<file path="config.mk">
export PLATFORM = asap7
export DESIGN_NAME = uart_transmitter
export DESIGN_NICKNAME = d
export VERILOG_FILES = /design/src/rtl/uart_transmitter.sv
export SDC_FILE = /design/constraint.sdc
export NUM_CORES = 1
export LEC_CHECK = 0
export BUFFER_PORTS_ARGS = -buffer_cell BUFx2_ASAP7_75t_R
export CAP_MARGIN = 20
export CELL_PAD_IN_SITES_DETAIL_PLACEMENT = 1
export CELL_PAD_IN_SITES_GLOBAL_PLACEMENT = 1
export CORE_MARGIN = 1.2
export CORE_UTILIZATION = 45
export CORNER = TC
export CTS_BUF_LIST = BUFx8_ASAP7_75t_R
export CTS_CLUSTER_SIZE = 8
export DETAILED_ROUTE_END_ITERATION = 7
export HOLD_SLACK_MARGIN = 6.0
export PLACE_DENSITY_LB_ADDON = 0.1
export SETUP_SLACK_MARGIN = 20.0
export SLEW_MARGIN = 20
export SYNTH_ARGS = -nofsm -noshare
export SYNTH_HDL_FRONTEND = slang
export SYNTH_SLANG_ARGS = --single-unit
</file>
<file path="constraint.sdc">
# times in ps, capacitances in fF
create_clock -name clk -period 587 [get_ports clk]
set_input_delay 117.4 -clock clk [delete_from_list [all_inputs] [get_ports clk]]
set_output_delay 117.4 -clock clk [all_outputs]
set_load 0.5 [all_outputs]
</file>
<file path="src/rtl/uart_transmitter.sv">
// 8N1/8N2 UART serializer fed by the coordinator's transmit_byte/transmit_ready handshake.
// The line output is a flop; transmit_available is a decode of the idle state.
module uart_transmitter #(
  parameter int CLKS_PER_BIT = 434,
  parameter int STOP_BITS    = 1
) (
  input  logic       clk,
  input  logic       reset,
  input  logic [7:0] transmit_byte,
  input  logic       transmit_ready,
  output logic       transmit_available,
  output logic       uart_tx
);

  localparam int BW = (CLKS_PER_BIT < 2) ? 1 : $clog2(CLKS_PER_BIT);
  localparam logic [BW-1:0] BAUD_LAST = BW'(CLKS_PER_BIT - 1);
  localparam logic [BW-1:0] BAUD_ONE  = BW'(1);
  localparam logic [BW-1:0] BAUD_ZERO = BW'(0);
  localparam logic [2:0]    DATA_LAST = 3'd7;
  localparam logic [2:0]    STOP_LAST = 3'(STOP_BITS - 1);

  localparam logic [1:0] IDLE  = 2'd0;
  localparam logic [1:0] START = 2'd1;
  localparam logic [1:0] DATA  = 2'd2;
  localparam logic [1:0] STOP  = 2'd3;

  generate
    if (CLKS_PER_BIT < 2 || STOP_BITS < 1 || STOP_BITS > 2) begin : g_param_guard
      $error("uart_transmitter: CLKS_PER_BIT must be >= 2 and STOP_BITS must be 1 or 2");
    end
  endgenerate

  logic [1:0]    state_r;
  logic [BW-1:0] baud_cnt_r;
  logic [2:0]    bit_cnt_r;
  logic [7:0]    shift_r;
  logic          uart_tx_r;
  logic          baud_done_s;

  assign baud_done_s        = (baud_cnt_r == BAUD_LAST);
  assign transmit_available = (state_r == IDLE);
  assign uart_tx            = uart_tx_r;

  // Frame sequencer: the line level for each bit is registered at the bit boundary.
  always_ff @(posedge clk or negedge reset) begin
    if (!reset) begin
      state_r    <= IDLE;
      baud_cnt_r <= BAUD_ZERO;
      bit_cnt_r  <= 3'd0;
      shift_r    <= 8'h00;
      uart_tx_r  <= 1'b1;
    end else begin
      case (state_r)
        IDLE: begin
          if (transmit_ready) begin
            shift_r    <= transmit_byte;
            state_r    <= START;
            baud_cnt_r <= BAUD_ZERO;
            bit_cnt_r  <= 3'd0;
            uart_tx_r  <= 1'b0;
          end else begin
            uart_tx_r  <= 1'b1;
          end
        end
        START: begin
          if (baud_done_s) begin
            state_r    <= DATA;
            baud_cnt_r <= BAUD_ZERO;
            bit_cnt_r  <= 3'd0;
            uart_tx_r  <= shift_r[0];
            shift_r    <= {1'b0, shift_r[7:1]};
          end else begin
            baud_cnt_r <= baud_cnt_r + BAUD_ONE;
          end
        end
        DATA: begin
          if (baud_done_s) begin
            baud_cnt_r <= BAUD_ZERO;
            if (bit_cnt_r == DATA_LAST) begin
              state_r   <= STOP;
              bit_cnt_r <= 3'd0;
              uart_tx_r <= 1'b1;
            end else begin
              bit_cnt_r <= bit_cnt_r + 3'd1;
              uart_tx_r <= shift_r[0];
              shift_r   <= {1'b0, shift_r[7:1]};
            end
          end else begin
            baud_cnt_r <= baud_cnt_r + BAUD_ONE;
          end
        end
        STOP: begin
          if (baud_done_s) begin
            baud_cnt_r <= BAUD_ZERO;
            if (bit_cnt_r == STOP_LAST) begin
              state_r   <= IDLE;
              bit_cnt_r <= 3'd0;
            end else begin
              bit_cnt_r <= bit_cnt_r + 3'd1;
            end
          end else begin
            baud_cnt_r <= baud_cnt_r + BAUD_ONE;
          end
        end
        default: begin
          state_r    <= IDLE;
          baud_cnt_r <= BAUD_ZERO;
          bit_cnt_r  <= 3'd0;
          uart_tx_r  <= 1'b1;
        end
      endcase
    end
  end

endmodule

</file>
<file path="asap7_excerpts/config.mk">
# Excerpt of asap7/config.mk
# A value set with ?= is a default, which the design's own settings replace.
export DONT_USE_CELLS          = *x1p*_ASAP7* *xp*_ASAP7*
export DONT_USE_CELLS          += SDF* ICG*
export IO_PLACER_H             ?= M4
export IO_PLACER_V             ?= M5
export PLACE_DENSITY ?= 0.60
export MIN_ROUTING_LAYER       ?= M2
export MIN_CLK_ROUTING_LAYER   ?= M4
export MAX_ROUTING_LAYER       ?= M7
</file>
<file path="asap7_excerpts/tech.lef">
# Excerpt of asap7/lef/asap7_tech_1x_201209.lef
LAYER M1
  TYPE ROUTING ;
  DIRECTION VERTICAL ;
  PITCH 0.036 ;
  WIDTH 0.018 ;
END M1
LAYER M2
  TYPE ROUTING ;
  DIRECTION HORIZONTAL ;
  WIDTH 0.018 ;
  PITCH 0.045 0.036 ;
END M2
LAYER M3
  TYPE ROUTING ;
  DIRECTION VERTICAL ;
  PITCH 0.036 ;
  WIDTH 0.018 ;
END M3
LAYER M4
  TYPE ROUTING ;
  DIRECTION HORIZONTAL ;
  PITCH 0.048 ;
  WIDTH 0.024 ;
END M4
LAYER M5
  TYPE ROUTING ;
  DIRECTION VERTICAL ;
  PITCH 0.048 ;
  WIDTH 0.024 ;
END M5
LAYER M6
  TYPE ROUTING ;
  DIRECTION HORIZONTAL ;
  PITCH 0.064 ;
  WIDTH 0.032 ;
END M6
LAYER M7
  TYPE ROUTING ;
  DIRECTION VERTICAL ;
  PITCH 0.064 ;
  WIDTH 0.032 ;
  TYPE ROUTING ;
  DIRECTION VERTICAL ;
END M7
# Excerpt of asap7/lef/asap7sc7p5t_28_R_1x_220121a.lef
SITE asap7sc7p5t
  CLASS CORE ;
  SIZE 0.054 BY 0.270 ;
END asap7sc7p5t
</file>
<file path="asap7_excerpts/setRC.tcl">
# Excerpt of asap7/setRC.tcl
# kohm/um and fF/um, for estimates until the routed wires are extracted.
set_layer_rc -layer M2 -resistance 4.62311E-02 -capacitance 1.84542E-01
set_layer_rc -layer M3 -resistance 3.63251E-02 -capacitance 1.53955E-01
set_layer_rc -layer M4 -resistance 2.03083E-02 -capacitance 1.89434E-01
set_layer_rc -layer M5 -resistance 1.93005E-02 -capacitance 1.71593E-01
set_layer_rc -layer M6 -resistance 1.18619E-02 -capacitance 1.76146E-01
set_layer_rc -layer M7 -resistance 1.25311E-02 -capacitance 1.47030E-01
set_wire_rc -signal -resistance 3.23151E-02 -capacitance 1.73323E-01
set_wire_rc -clock -resistance 5.13971E-02 -capacitance 1.44549E-01
</file>
<file path="asap7_excerpts/cells.lib">
/* An excerpt, not the whole library; the values are those that the flow read. It holds, for a
   selection of cell families, the type with the most instances after synthesis (run 1). Some cells
   of the worst setup path after synthesis (run 1) are included. Delay tables are given for some
   arcs of that path, cut to the rows and columns near its slews and loads. Of an arc's conditions,
   only those that set its delay on the path are kept. The other tables are samples, cut to their
   first index points. Units and nominal conditions, the same in each file, are given once.
   Everything else is left out. */
/* asap7/lib/NLDM/asap7sc7p5t_AO_RVT_TT_nldm_211120.lib.gz */
library (asap7sc7p5t_AO_RVT_TT_nldm_211120) {
  delay_model : table_lookup;
  capacitive_load_unit (1,ff);
  leakage_power_unit : "1pW";
  time_unit : "1ps";
  voltage_unit : "1V";
  nom_temperature : 25;
  nom_voltage : 0.7;
  operating_conditions (PVT_0P7V_25C) {
    process : 1;
    temperature : 25;
    voltage : 0.7;
  }
  lu_table_template (delay_template_7x7_x1) {
    variable_1 : input_net_transition;
    variable_2 : total_output_net_capacitance;
  }
  power_lut_template (power_template_7x7_x1) {
    variable_1 : input_transition_time;
    variable_2 : total_output_net_capacitance;
  }
  cell (AO21x1_ASAP7_75t_R) {
    area : 0.08748;
    leakage_power () {
      value : 121.333;
    }
    pin (Y) {
      direction : output;
      function : "(A1 * A2) + (B)";
      internal_power () {
        related_pin : "B";
        when : "(!A1 * !A2)";
        rise_power (power_template_7x7_x1) {
          index_1 ("5, 10");
          index_2 ("0.72, 1.44");
          values ( \
            "0.101072, 0.105126", \
            "0.096912, 0.100737" \
          );
        }
      }
    }
    pin (A1) {
      direction : input;
      capacitance : 0.556025;
      rise_capacitance : 0.556025;
      fall_capacitance : 0.547479;
    }
    pin (A2) {
      direction : input;
      capacitance : 0.57002;
      rise_capacitance : 0.57002;
      fall_capacitance : 0.56961;
    }
    pin (B) {
      direction : input;
      capacitance : 0.570737;
      rise_capacitance : 0.56451;
      fall_capacitance : 0.570737;
    }
  }
  cell (AOI21x1_ASAP7_75t_R) {
    area : 0.11664;
    pin (Y) {
      direction : output;
      function : "(!A1 * !B) + (!A2 * !B)";
      timing () {
        related_pin : "A2";
        timing_sense : negative_unate;
        timing_type : combinational;
        cell_rise (delay_template_7x7_x1) {
          index_1 ("10, 20, 40");
          index_2 ("2.88, 5.76");
          values ( \
            "20.0967, 31.2791", \
            "22.8172, 33.9947", \
            "27.8388, 39.3208" \
          );
        }
      }
    }
    pin (A1) {
      direction : input;
      capacitance : 1.11252;
      rise_capacitance : 1.09883;
      fall_capacitance : 1.11252;
    }
    pin (A2) {
      direction : input;
      capacitance : 0.963289;
      rise_capacitance : 0.963289;
      fall_capacitance : 0.962465;
    }
    pin (B) {
      direction : input;
      capacitance : 1.13437;
      rise_capacitance : 1.13437;
      fall_capacitance : 1.1324;
    }
  }
}
/* asap7/lib/NLDM/asap7sc7p5t_INVBUF_RVT_TT_nldm_220122.lib.gz */
library (asap7sc7p5t_INVBUF_RVT_TT_nldm_211120) {
  lu_table_template (delay_template_7x7_x1) {
    variable_1 : input_net_transition;
    variable_2 : total_output_net_capacitance;
  }
  cell (BUFx6f_ASAP7_75t_R) {
    area : 0.1458;
    pin (Y) {
      direction : output;
      function : "A";
      timing () {
        related_pin : "A";
        timing_sense : positive_unate;
        timing_type : combinational;
        cell_rise (delay_template_7x7_x1) {
          index_1 ("20, 40");
          index_2 ("2.88, 5.76, 11.52");
          values ( \
            "19.7255, 22.1322, 26.3731", \
            "24.7103, 27.1907, 31.4782" \
          );
        }
      }
    }
    pin (A) {
      direction : input;
      capacitance : 1.20287;
      rise_capacitance : 1.20169;
      fall_capacitance : 1.20287;
    }
  }
  cell (INVx1_ASAP7_75t_R) {
    area : 0.04374;
    leakage_power () {
      value : 51.1588;
    }
    pin (Y) {
      direction : output;
      function : "!A";
    }
    pin (A) {
      direction : input;
      capacitance : 0.619928;
      rise_capacitance : 0.619928;
      fall_capacitance : 0.619647;
    }
  }
}
/* asap7/lib/NLDM/asap7sc7p5t_OA_RVT_TT_nldm_211120.lib.gz */
library (asap7sc7p5t_OA_RVT_TT_nldm_211120) {
  lu_table_template (delay_template_7x7_x1) {
    variable_1 : input_net_transition;
    variable_2 : total_output_net_capacitance;
  }
  cell (OA33x2_ASAP7_75t_R) {
    area : 0.1458;
    pin (Y) {
      direction : output;
      function : "(A1 * B1) + (A1 * B2) + (A1 * B3) + (A2 * B1) + (A2 * B2) + (A2 * B3) + (A3 * B1) + (A3 * B2) + (A3 * B3)";
      timing () {
        related_pin : "A2";
        timing_sense : positive_unate;
        timing_type : combinational;
        when : "(!A1 * !A3 * B1 * !B2 * !B3)";
        cell_rise (delay_template_7x7_x1) {
          index_1 ("10, 20, 40");
          index_2 ("1.44, 2.88");
          values ( \
            "26.7622, 30.6166", \
            "29.1851, 33.0291", \
            "33.6645, 37.5279" \
          );
        }
      }
    }
    pin (A1) {
      direction : input;
      capacitance : 0.515753;
      rise_capacitance : 0.514662;
      fall_capacitance : 0.515753;
    }
    pin (A2) {
      direction : input;
      capacitance : 0.48583;
      rise_capacitance : 0.485662;
      fall_capacitance : 0.48583;
    }
    pin (A3) {
      direction : input;
      capacitance : 0.550441;
      rise_capacitance : 0.550441;
      fall_capacitance : 0.542325;
    }
    pin (B1) {
      direction : input;
      capacitance : 0.548862;
      rise_capacitance : 0.542204;
      fall_capacitance : 0.548862;
    }
    pin (B2) {
      direction : input;
      capacitance : 0.529477;
      rise_capacitance : 0.523127;
      fall_capacitance : 0.529477;
    }
    pin (B3) {
      direction : input;
      capacitance : 0.585068;
      rise_capacitance : 0.585068;
      fall_capacitance : 0.585057;
    }
  }
}
/* asap7/lib/NLDM/asap7sc7p5t_SEQ_RVT_TT_nldm_220123.lib */
library (asap7sc7p5t_SEQ_RVT_TT_nldm_220123) {
  lu_table_template (delay_template_7x7) {
    variable_1 : input_net_transition;
    variable_2 : total_output_net_capacitance;
  }
  power_lut_template (passive_power_template_7x1) {
    variable_1 : input_transition_time;
  }
  cell (DFFASRHQNx1_ASAP7_75t_R) {
    area : 0.37908;
    leakage_power () {
      value : 288.555;
    }
    pin (QN) {
      direction : output;
      function : "IQN";
      timing () {
        related_pin : "CLK";
        timing_sense : non_unate;
        timing_type : rising_edge;
        cell_rise (delay_template_7x7) {
          index_1 ("5, 10");
          index_2 ("0.72, 1.44");
          values ( \
            "51.286, 56.4726", \
            "53.0107, 58.1956" \
          );
        }
      }
    }
    pin (CLK) {
      direction : input;
      capacitance : 0.462899;
      rise_capacitance : 0.462899;
      fall_capacitance : 0.461096;
      internal_power () {
        when : "(!D * !RESETN * !SETN * !QN)";
        rise_power (passive_power_template_7x1) {
          index_1 ("5, 10");
          values ( \
            "0.267014, 0.264108" \
          );
        }
      }
    }
    pin (D) {
      direction : input;
      capacitance : 0.561679;
      rise_capacitance : 0.561679;
      fall_capacitance : 0.558755;
    }
    pin (RESETN) {
      direction : input;
      capacitance : 0.73979;
      rise_capacitance : 0.73979;
      fall_capacitance : 0.737324;
    }
    pin (SETN) {
      direction : input;
      capacitance : 1.07945;
      rise_capacitance : 1.07724;
      fall_capacitance : 1.07945;
    }
    ff (IQN,IQNN) {
      clear : "!SETN";
      clocked_on : "CLK";
      next_state : "!D";
      preset : "!RESETN";
    }
  }
}
/* asap7/lib/NLDM/asap7sc7p5t_SIMPLE_RVT_TT_nldm_211120.lib.gz */
library (asap7sc7p5t_SIMPLE_RVT_TT_nldm_211120) {
  lu_table_template (delay_template_7x7_x1) {
    variable_1 : input_net_transition;
    variable_2 : total_output_net_capacitance;
  }
  cell (NAND2x1_ASAP7_75t_R) {
    area : 0.08748;
    pin (Y) {
      direction : output;
      function : "(!A) + (!B)";
      timing () {
        related_pin : "A";
        timing_sense : negative_unate;
        timing_type : combinational;
        cell_fall (delay_template_7x7_x1) {
          index_1 ("10, 20");
          index_2 ("0.72, 1.44, 2.88");
          values ( \
            "8.81233, 10.9406, 15.108", \
            "10.6367, 13.1409, 17.5877" \
          );
        }
      }
    }
    pin (A) {
      direction : input;
      capacitance : 0.990183;
      rise_capacitance : 0.990183;
      fall_capacitance : 0.953971;
    }
    pin (B) {
      direction : input;
      capacitance : 0.990331;
      rise_capacitance : 0.988843;
      fall_capacitance : 0.990331;
    }
  }
  cell (NOR2x1_ASAP7_75t_R) {
    area : 0.08748;
    leakage_power () {
      value : 82.0628;
    }
    pin (Y) {
      direction : output;
      function : "(!A * !B)";
    }
    pin (A) {
      direction : input;
      capacitance : 1.00136;
      rise_capacitance : 0.963743;
      fall_capacitance : 1.00136;
    }
    pin (B) {
      direction : input;
      capacitance : 1.01718;
      rise_capacitance : 1.01718;
      fall_capacitance : 1.01471;
    }
  }
  cell (OR3x1_ASAP7_75t_R) {
    area : 0.08748;
    pin (Y) {
      direction : output;
      function : "(A) + (B) + (C)";
      timing () {
        related_pin : "C";
        timing_sense : positive_unate;
        timing_type : combinational;
        cell_fall (delay_template_7x7_x1) {
          index_1 ("20, 40, 80");
          index_2 ("1.44, 2.88");
          values ( \
            "34.7543, 40.6799", \
            "38.4776, 44.4442", \
            "43.9123, 50.0861" \
          );
        }
      }
    }
    pin (A) {
      direction : input;
      capacitance : 0.591509;
      rise_capacitance : 0.591509;
      fall_capacitance : 0.589412;
    }
    pin (B) {
      direction : input;
      capacitance : 0.553062;
      rise_capacitance : 0.541743;
      fall_capacitance : 0.553062;
    }
    pin (C) {
      direction : input;
      capacitance : 0.553348;
      rise_capacitance : 0.540973;
      fall_capacitance : 0.553348;
    }
  }
}
</file>
=== Use of the excerpt's cells after synthesis (run 1) ===
{| class="wikitable"
|+ Cells by type
! cell !! count !! area (um2)
|-
| DFFASRHQNx1 || 23 || 8.719
|-
| INVx1 || 22 || 0.962
|-
| AO21x1 || 20 || 1.750
|-
| NOR2x1 || 13 || 1.137
|-
| OR3x1 || 10 || 0.875
|-
| OA33x2 || 7 || 1.021
|-
| NAND2x1 || 7 || 0.612
|-
| AOI21x1 || 5 || 0.583
|-
| BUFx6f || 1 || 0.146
|-
| other types (22) || 53 || 5.424
|-
| total || 161 || 21.228
|}

=== Worst setup path after synthesis (run 1), arc by arc ===
Ideal clock, no wire load.

* Kind: register -> register
* Launch clock arrival: 0.0 ps

{| class="wikitable"
|+ Arcs
! cell !! pins !! edges !! input slew (ps) !! output load (fF) !! arc delay (ps) !! output arrival (ps)
|-
| DFFASRHQNx1 || CLK -> QN || rise -> rise || 0.0 || 1.20 || 53.0 || 53.0
|-
| BUFx6f || A -> Y || rise -> rise || 23.9 || 4.83 || 22.3 || 75.4
|-
| NAND2x1 || A -> Y || rise -> fall || 11.8 || 0.51 || 8.5 || 83.9
|-
| OR5x2 || E -> Y || fall -> fall || 14.3 || 4.77 || 68.2 || 152.0
|-
| OR3x1 || C -> Y || fall -> fall || 32.5 || 2.49 || 41.4 || 193.5
|-
| AOI21x1 || A2 -> Y || fall -> rise || 24.0 || 3.40 || 25.8 || 219.3
|-
| OA33x2 || A2 -> Y || rise -> rise || 37.4 || 0.56 || 30.7 || 250.1
|}

* Arrival: 250.1 ps
* Data required time: 567.7 ps
* Path slack: 317.6 ps

==> impl_results.md, run 1 <==
- Internal power: 108 uW
- Initial cell density of the core: 0.481
- Peak VDD IR: roughly 1.5 mV
- Violation count after the first detailed-route iteration: 29
- First-pass GRT wire length: 737 um
- First-pass DRT Iterations: 4
- Final setup vio count: 0
- CP max FO: 13
- Worst-path clk slew: 16 ps
- CTS Sinks: 23
- Number of diodes: 0
- Placer Congestion: 0.524
- Largest net degree at the start of global routing: 24
- CTS Hold Bufs: 0
- FF+latch count, synth: 23
- Post-route DRC: 0
- R2r startpoint: state_r[1]
- Final Power: 164 uW
- Simple-gate share of the synthesized area: 0.263
- Leak: 0.0163 uW
- Clk root buf: BUFx8
- H-tree Lvls: 1
- Fmax: approximately 2.4 GHz
- Switching Fraction: 0.342
- Port bufs: 12
- Hold Fails Final Rpt: 0
- Slew @ Worst Pin: around 110 ps
- Gate power share: 0.332
- Type of origin of the critical path: flop
- Clk_skew: 1.99 ps
- RR Endpoint: shift_r[6]
- Row count: 24
- Max Slew Vio Count: 0
- GRT Total Usage: 0.0649
- Fill cells: 320
- Post-synthesis xor/xnor area fraction: 0.00755
- Switching power: 56.2 uW
- Via count: about 1600
- Synth unique cells: 31
- Adder-Cell Fraction of Synth Area: 0
- Vias in the first global route: 1531
- Antenna Nets Post-Route: 0
- RSZ-0062 raised after global routing: no
- Setup ws final: 175 ps
- Final nets: 202
- Setup crit end kind: primary output
- MaxCap Viol Count: 0
- Critical path type: flop to primary output
- Area contributors post-synth: DFFASRHQNx1 (41%), AO21x1 (8.2%), NOR2x1 (5.4%)
- TritonCTS buffer count: 3
- Largest family of logic cells by synthesized area: simple AND/OR/NAND/NOR gates
- Core ar.: 44.1 um^2
- Synth-to-Final Area Change: 14.2%
- Post-Syn Area: 21.2 um^2
- Post-synth ARST share: 1.00
- Worst Hold Path EP: uart_tx
- Yosys top cell area share: 0.411
- Syn_area_per_cell: roughly 0.13 um^2
- DIE AREA: between 80 and 90 um^2
- Die H: 9.27 um
- Clock power frac: 0.196
- Post-cts sizing count: 0
- Clk Latency, worst-skew pair: 45 ps
- Grt ovf: 0
- Fin crit share: 0.701
- Post-synth top cells: DFFASRHQNx1 (23), INVx1 (22), AO21x1 (20), NOR2x1 (13)
- IO Pins: 13
- Ys Warns: 1
- Outcome: complete, no violations
- Hold_sp: shift_r[0]
- Post-synth top flop: DFFASRHQNx1
- Yosys top cell by area: DFFASRHQNx1
- Reg2Reg Setup Slack: 246 ps
- Sequential area share after synthesis: 0.411
- Die X: approximately 9.3 um
- R2R cell count: 5
- Worst hold slack: between 70 and 80 ps
- P per Cell Area: 6780 nW/um^2
- Worst EP required: around 470 ps
- M4 wire len: 32 um
- DRT Wirelength: roughly 430 um
- Worst-case clock buffer depth: 2
- Post-synthesis compound-gate area fraction: 0.230
- Seq pwr share: 0.472
- M2 WL: 169 um
- Count leader, synth: DFFASRHQNx1
- Worst rel slew slack: 0.647
- DP HPWL: 321 um
- Min-Delay Path Depth: 2
- Routed len/inst: 1.80 um
- Via density: between 6 and 7
- Setup repair bufs after CTS: 0
- Path category of the worst min-delay check: flop to flop
- Post-Syn Instances: between 150 and 200
- Fin Setup TNS: 0 ps
- WL M3: 215 um
- Pre-CTS setup slack: approximately 230 ps
- CP arrival: 294 ps
- Share of layout cells above drive strength 1: 0.200
- Post-route core utilization: 0.550
- TritonCTS clock tree: done
- Post-layout min period: 412 ps
[critical path, stage by stage (launching register included)]
cell	delay, ps
DFFASRHQNx1	103
NAND2x1	75
INVx1	37
BUFx2	29
[stage by stage]
stage	instance area (um^2)	cells
2_1_floorplan	22.2	183
3_3_place_gp	23.7	234
3_5_place_dp	23.7	234
4_1_cts	24.2	238
5_1_grt	24.2	238
6_report	24.2	238
[per-layer routing]
metal	GRT usage	vias to the layer above	share of wire
M4	0.0150	13	0.075
M3	0.131	89	0.50
M2	0.150	889	0.39
M6	0	0	0
M1	-	605	-
M7	0	-	0
M5	0.0180	0	0.023
[area by class of cell]
class,count,area [um^2],share of cell area
Inverter,23,1.04,0.0427
Tie cell,23,1.01,0.0415
Tap cell,48,1.40,0.0578
Multi-Input combinational cell,105,10.6,0.439
Sequential cell,23,8.72,0.360
Clock inverter,1,0.0437,0.00181
Timing Repair Buffer,12,0.875,0.0361
Clock buffer,3,0.525,0.0217
[flip-flops by register name, summed over array words and instances, names as in the netlist]
register	cells
state_r	2
uart_tx	1
bit_cnt_r	3
shift_r	8
baud_cnt_r	9
[power by group through the flow]
stage               clock (uW)  combinational [uW]  sequential, uW
global route              34.0                57.9            78.6
CTS                       32.5                54.6            77.5
floorplan                    0                58.8            69.9
global placement             0                53.3            78.0
finish                    32.2                54.6            77.5
detailed placement           0                54.3            78.4
[how the worst max path moves through the flow]
| stage | start | end | slack [ps] | cells past startpoint |
|---|---|---|---|---|
| finish | state_r[0] | transmit_available | 175 | 3 |
| global route | state_r[0] | transmit_available | 161 | 3 |
| CTS | state_r[0] | transmit_available | 177 | 3 |
| detailed placement | state_r[1] | transmit_available | 228 | 3 |
| global placement | state_r[0] | transmit_available | 237 | 3 |
| floorplan | baud_cnt_r[2] | shift_r[0] | 318 | 6 |
[cell families (layout without fill, tap and decap cells)]
kind of cell | count (synthesis) | after routing
other | 1 | 23
AND/OR/NAND/NOR | 60 | 60
flip-flops | 23 | 23
buffers and inverters | 32 | 39
XOR/XNOR | 1 | 1
AO/OA/AOI/OAI | 44 | 44
[layout by cell type (no fill, tap or decap), types with 2 or more instances in the layout]
cell type    instances
OR2x2                2
OA21x2               2
OR4x1                2
OA33x2               7
INVx1               23
AOI21x1              5
AND3x1              10
TIEHIx1             23
DFFASRHQNx1         23
NAND2x1              7
AO32x1               2
AND2x2               5
AND4x1               4
OAI21x1              3
BUFx2               12
AO21x1              20
NOR2x1              13
OR3x1               10
AO22x1               3
AOI211x1             2
BUFx8                3
AND4x2               2
Power figures use the tool's default switching activity.
==> inputs of run 2 (changes only) <==
--- a/config.mk
+++ b/config.mk
@@ -10,7 +10,7 @@
 export CELL_PAD_IN_SITES_DETAIL_PLACEMENT = 1
 export CELL_PAD_IN_SITES_GLOBAL_PLACEMENT = 1
 export CORE_MARGIN = 1.2
-export CORE_UTILIZATION = 45
+export CORE_UTILIZATION = 44
 export CORNER = TC
 export CTS_BUF_LIST = BUFx8_ASAP7_75t_R
 export CTS_CLUSTER_SIZE = 8
==> constraint.sdc (replaced) <==
# times in ps, capacitances in fF
create_clock -name clk -period 370 [get_ports clk]
set_input_delay 74 -clock clk [delete_from_list [all_inputs] [get_ports clk]]
set_output_delay 74 -clock clk [all_outputs]
set_load 0.5 [all_outputs]
==> run 2 against run 1 <==
Die area rose by 1.7%; via count rose by 3.1%; sequential power rose by 59%; worst setup slack got worse by 140 ps; utilization fell by 1.6 points; power rose by 61%; sequential cell count did not move; combinational power rose by 66%; critical path type unchanged.
==> impl_results.md, run 2 (synthesis gave the netlist of run 1 again) <==
- Worst-path clk slew: 17 ps (about the same)
- Clk root buf: BUFx8
- Grt ovf: 0 (unchanged)
- Worst rel slew slack: 0.637 (-0.0105)
- CTS Sinks: 23 (unchanged)
- GRT Total Usage: 0.0674 (+0.00255)
- Via density: 6.75 (+0.60%)
- Type of origin of the critical path: flop
- DIE AREA: 87.3 um^2 (+1.7%)
- Clk_skew: 2.57 ps (+0.580 ps)
- P per Cell Area: 10700 nW/um^2 (+58%)
- Die H: 9.35 um (+0.83%)
- Synth-to-Final Area Change: 16.4%
- Share of layout cells above drive strength 1: 0.227 (+0.0268)
- Largest net degree at the start of global routing: 24 (unchanged)
- Hold Fails Final Rpt: 0 (unchanged)
- Fin Setup TNS: 0 ps (unchanged)
- Setup repair bufs after CTS: 0 (unchanged)
- Critical path type: flop to primary output
- R2R cell count: 5 (unchanged)
- Crit-path max cell delay: 106 ps (+3 ps)
- TritonCTS buffer count: 3 (unchanged)
- Via count: 1646 (+3.1%)
- Commonest cells after routing, fill and taps aside: DFFASRHQNx1 (23), TIEHIx1 (23), INVx1 (22)
- Cell Chain, Critical Path: NAND2x2 -> INVx1 -> BUFx2
- Reg2Reg Setup Slack: 66 ps (-180 ps)
- Port bufs: 12 (unchanged)
- Cell Area, Placed: 24.1 um^2 (+1.7%)
- Leak: 0.0171 uW (+4.9%)
- Pre-CTS setup slack: 68.8 ps (-159 ps)
- Setup crit end kind: primary output
- Setup ws final: 38.1 ps (-137 ps)
- Worst-case clock buffer depth: 2 (unchanged)
- Vias in the first global route: 1603 (+4.7%)
- Clk Latency, worst-skew pair: 46 ps (about the same)
- Peak VDD IR: 2.23 mV (+52%)
- DP HPWL: 346 um (+7.8%)
- Fill cells: 342 (+6.9%)
- Final Instance Count excl. Fillers: 244 (+2.5%)
- Outcome: complete, no violations
- Post-cts sizing count: 0 (unchanged)
- R2r startpoint: state_r[1]
- Design Area, Final: 24.7 um^2 (+2.0%)
- CP max FO: 10 (-3)
- Area of the multi-input gates: 10.7 um^2 (+0.55%)
- Crit-path leading delay family: flip-flops
- RSZ-0062 raised after global routing: no
- Antenna Nets Post-Route: 0 (unchanged)
- H-tree Lvls: 1 (unchanged)
- Dpl cells: 240 (+2.6%)
- First-pass GRT wire length: 766 um (+3.9%)
- IO Pins: 13 (unchanged)
- Placer Congestion: 0.542 (+3.4%)
- DRT Wirelength: 468 um (+9.3%)
- Fin crit share: 0.897
- Die X: 9.35 um (+0.83%)
- Fmax: 3.01 GHz
- Path category of the worst min-delay check: primary input to async pin
- Max Slew Vio Count: 0 (unchanged)
- Post-route DRC: 0 (unchanged)
- Worst Path Buf+Inv: 2 (unchanged)
- Initial cell density of the core: 0.459 (-0.0229)
- MaxCap Viol Count: 0 (unchanged)
- RR Endpoint: shift_r[0]
- Largest register FFs: 9 (unchanged)
- First-pass DRT Iterations: 4 (unchanged)
- CTS Hold Bufs: 0 (unchanged)
- Worst EP required: 296 ps (-174 ps)
- Violation count after the first detailed-route iteration: 35 (+21%)
- Core ar.: 46.3 um^2 (+5.0%)
- Sequential cell area: 8.72 um^2 (unchanged)
- Post-layout min period: 332 ps
- Final nets: 206 (+2.0%)
- Row count: 25 (+4.2%)
- CP arrival: 258 ps (-36 ps)
- Most flops, register: baud_cnt_r
- Slew @ Worst Pin: 116 ps (+3.35 ps)
- Top flop regs: baud_cnt_r x9, shift_r x8, bit_cnt_r x3
- Max stage delay cell, worst path: DFFASRHQNx1
- Final setup vio count: 0 (unchanged)
- Number of diodes: 0 (unchanged)
- TritonCTS clock tree: done
- Routed len/inst: 1.92 um (+6.7%)
[run 2: cell types whose count changed in the layout (fill, tap and decap cells not counted)]
cell | previous run | this run
INVx2 | 0 | 1
BUFx3 | 0 | 4
NAND2x1 | 7 | 6
INVx1 | 23 | 22
NAND2x2 | 0 | 1
[run 2: worst max-delay path by stage]
| stage | start | end | slack [ps] | depth (start not counted) |
|---|---|---|---|---|
| 2_1_floorplan | baud_cnt_r[2] | shift_r[0] | 101 | 6 |
| 3_3_place_gp | baud_cnt_r[2] | shift_r[0] | 75 | 5 |
| 3_5_place_dp | state_r[1] | bit_cnt_r[2] | 69 | 5 |
| 4_1_cts | state_r[1] | transmit_available | 21 | 3 |
| 5_1_grt | state_r[1] | transmit_available | 30 | 3 |
| 6_report | state_r[1] | transmit_available | 38 | 3 |
[run 2: area by class of cell]
type                    instances  area share
clock buffers                   3      0.0212
clock inverters                 1     0.00236
inverters                      23      0.0419
multi-input cells             105       0.432
flip-flops and latches         23       0.353
well taps                      50      0.0590
tie cells                      23      0.0407
repair buffers                 16      0.0496
[run 2: where the power goes]
group	internal, uW	total, uW	leakage [uW]	switching (uW)
logic	50.3	90.5	0.0124	40.1
registers	93.9	123	0.00391	28.6
clock network	28.4	52.4	0.000767	23.9
total	173	265	0.0171	92.7
[run 2: metrics by stage]
stage	total power, uW	hold WS [ps]	utilization
after floorplan	204	47.3	-
after global placement	210	77.6	0.520
after detailed placement	213	76.6	0.520
after CTS	265	43.0	0.533
after global routing	275	43.3	0.534
final	265	42.0	0.534
[run 2: per-layer routing]
layer  up-vias  GRT usage  wire length [um]
M6           0          0                 0
M2         918      0.151               172
M3         102      0.143               244
M7           -          0                 0
M1         613          -                 -
M4          13     0.0107                37
M5           0     0.0204                14
[run 2: worst register-to-register path, delay by kind of cell (launching register included)]
family,cells,stage delay (ps)
flops,1,106
compound gates,2,80
simple gates,2,77
buf+inv,1,35
==> inputs of run 3 (changes only) <==
--- a/config.mk
+++ b/config.mk
@@ -10,7 +10,7 @@
 export CELL_PAD_IN_SITES_DETAIL_PLACEMENT = 1
 export CELL_PAD_IN_SITES_GLOBAL_PLACEMENT = 1
 export CORE_MARGIN = 1.2
-export CORE_UTILIZATION = 44
+export CORE_UTILIZATION = 45
 export CORNER = TC
 export CTS_BUF_LIST = BUFx8_ASAP7_75t_R
 export CTS_CLUSTER_SIZE = 8
==> constraint.sdc (replaced) <==
# times in ps, capacitances in fF
create_clock -name clk -period 320 [get_ports clk]
set_input_delay 64 -clock clk [delete_from_list [all_inputs] [get_ports clk]]
set_output_delay 64 -clock clk [all_outputs]
set_load 0.5 [all_outputs]
==> run 3 against run 2 <==
Hold slack worse by 11 ps; critical endpoint is now shift_r[1]; largest cell class unchanged; utilization up 4.3 points; sequential share of layout area down 0.97 points; worst setup slack worse by 15 ps; critical path type is now flop to flop.
==> impl_results.md, run 3 (synthesis gave the netlist of run 1 again) <==
- Outcome: complete, no violations
- Cell Chain, Critical Path: NAND2x1 -> OR5x2 -> OR3x1 -> AOI21x1 -> OA33x2
- DP HPWL: 333 um (-3.8%)
- P per Cell Area: 12500 nW/um^2 (+17%)
- Sequential cell area: 8.72 um^2 (unchanged)
- Dpl cells: 238 (-0.83%)
- Antenna Nets Post-Route: 0 (unchanged)
- First-pass DRT Iterations: 4 (unchanged)
- Grt ovf: 0 (unchanged)
- Design Area, Final: 25.4 um^2 (+2.8%)
- Initial cell density of the core: 0.481 (+0.0229)
- First-pass GRT wire length: 739 um (-3.5%)
- Worst-case clock buffer depth: 2 (unchanged)
- RR Endpoint: shift_r[1]
- Vias in the first global route: 1533 (-4.4%)
- Crit-path max cell delay: 80 ps (-27 ps)
- Commonest cells after routing, fill and taps aside: DFFASRHQNx1 (23), TIEHIx1 (23), INVx1 (22)
- Via density: 6.77 (+0.33%)
- Clk root buf: BUFx8
- Final Instance Count excl. Fillers: 250 (+2.5%)
- RSZ-0062 raised after global routing: no
- Routed len/inst: 1.86 um (-2.8%)
- Synth-to-Final Area Change: 19.7%
- Clk_skew: 2.22 ps (-0.346 ps)
- Most flops, register: baud_cnt_r
- CP arrival: 326 ps (+68 ps)
- Type of origin of the critical path: flop
- Fin crit share: 0.928
- Worst EP required: 349 ps (+53 ps)
- Share of layout cells above drive strength 1: 0.257 (+0.0306)
- Slew @ Worst Pin: 105 ps (-10.8 ps)
- Fin Setup TNS: 0 ps (unchanged)
- Final nets: 214 (+3.9%)
- IO Pins: 13 (unchanged)
- TritonCTS buffer count: 3 (unchanged)
- Violation count after the first detailed-route iteration: 14 (-60%)
- Path category of the worst min-delay check: primary input to async pin
- Post-layout min period: just under 300 ps
- Reg2Reg Setup Slack: 23 ps (-42 ps)
- R2R cell count: 5 (unchanged)
- Port bufs: 12 (unchanged)
- Post-route DRC: 0 (unchanged)
- GRT Total Usage: 0.0653 (-0.00212)
- Fmax: 3.37 GHz
- Via count: 1692 (+2.8%)
- CTS Hold Bufs: 0 (unchanged)
- Max Slew Vio Count: 0 (unchanged)
- H-tree Lvls: 1 (unchanged)
- Setup crit end kind: flop
- MaxCap Viol Count: 0 (unchanged)
- Die X: 9.27 um (-0.82%)
- Max stage delay cell, worst path: DFFASRHQNx1
- Top flop regs: baud_cnt_r x9, shift_r x8, bit_cnt_r x3
- Hold Fails Final Rpt: 0 (unchanged)
- CP max FO: 7 (-3)
- Clk Latency, worst-skew pair: 46 ps (about the same)
- Cell Area, Placed: 24.0 um^2 (-0.24%)
- TritonCTS clock tree: done
- Worst rel slew slack: 0.671 (+0.0337)
- Row count: 24 (-4.0%)
- Largest net degree at the start of global routing: 24 (unchanged)
- DIE AREA: 85.9 um^2 (-1.6%)
- Worst-path clk slew: 17 ps (about the same)
- Core ar.: 44.1 um^2 (-4.8%)
- Final setup vio count: 0 (unchanged)
- Final Power: 318 uW (+20%)
- Peak VDD IR: 2.51 mV (+12%)
- Placer Congestion: 0.522 (-3.5%)
- Number of diodes: 0 (unchanged)
- Fill cells: 338 (-1.2%)
- Leak: 0.0184 uW (+7.6%)
- R2r startpoint: baud_cnt_r[2]
- Critical path type: flop to flop
- Largest register FFs: 9 (unchanged)
- Die H: 9.27 um (-0.82%)
- CTS Sinks: 23 (unchanged)
- DRT Wirelength: 466 um (-0.43%)
- Area of the multi-input gates: 10.7 um^2 (unchanged)
-- run 3: through the flow --
stage          worst slack, ps  hold WS, ps  utilization
2_1_floorplan             50.6         37.3            -
6_report                  23.2         31.4        0.576
3_3_place_gp              23.5         78.3        0.545
4_1_cts                   20.3         33.0        0.561
5_1_grt                   17.5         32.7        0.576
3_5_place_dp              21.5         79.5        0.545
-- run 3: layout make-up --
cell class | instances | share of cell area
sequential | 23 | 0.343
inverter | 23 | 0.0407
tie | 23 | 0.0396
multi-input combinational | 105 | 0.421
clock buffer | 3 | 0.0207
timing repair buffer | 24 | 0.0780
tap | 48 | 0.0551
clock inverter | 1 | 0.00229
-- run 3: how the worst max path moves through the flow --
stage / from / to / slack (ps) / cells past startpoint
6_report: baud_cnt_r[2] / shift_r[1] / 23 / 5
2_1_floorplan: baud_cnt_r[2] / shift_r[0] / 51 / 6
4_1_cts: baud_cnt_r[1] / shift_r[1] / 20 / 5
3_3_place_gp: baud_cnt_r[2] / shift_r[1] / 24 / 5
3_5_place_dp: baud_cnt_r[1] / shift_r[1] / 21 / 5
5_1_grt: baud_cnt_r[2] / shift_r[3] / 17 / 5
-- run 3: worst max-delay path: cells and delay by family (launching register included) --
family	cells	cell delay, ps
simple gates	3	132
flops	1	80
compound gates	2	66
-- run 3: routing by layer --
metal | wire (um) | global-route usage
M4 | 24 | 0.0136
M7 | 0 | 0
M2 | 189 | 0.152
M5 | 10 | 0.0180
M3 | 241 | 0.132
M6 | 0 | 0
-- run 3: where the power goes --
| part | internal, uW | switching [uW] | total (uW) |
|---|---|---|---|
| clock | 32.8 | 27.6 | 60.5 |
| combinational | 68.0 | 50.5 | 119 |
| sequential | 109 | 30.7 | 139 |
| total | 209 | 109 | 318 |
-- run 3: what timing repair did --
item	in CTS	in global routing
setup buffers	1	7
pin swaps	1	0
endpoints found under the setup margin	8	8
cloned	0	0
resized for setup	1	0
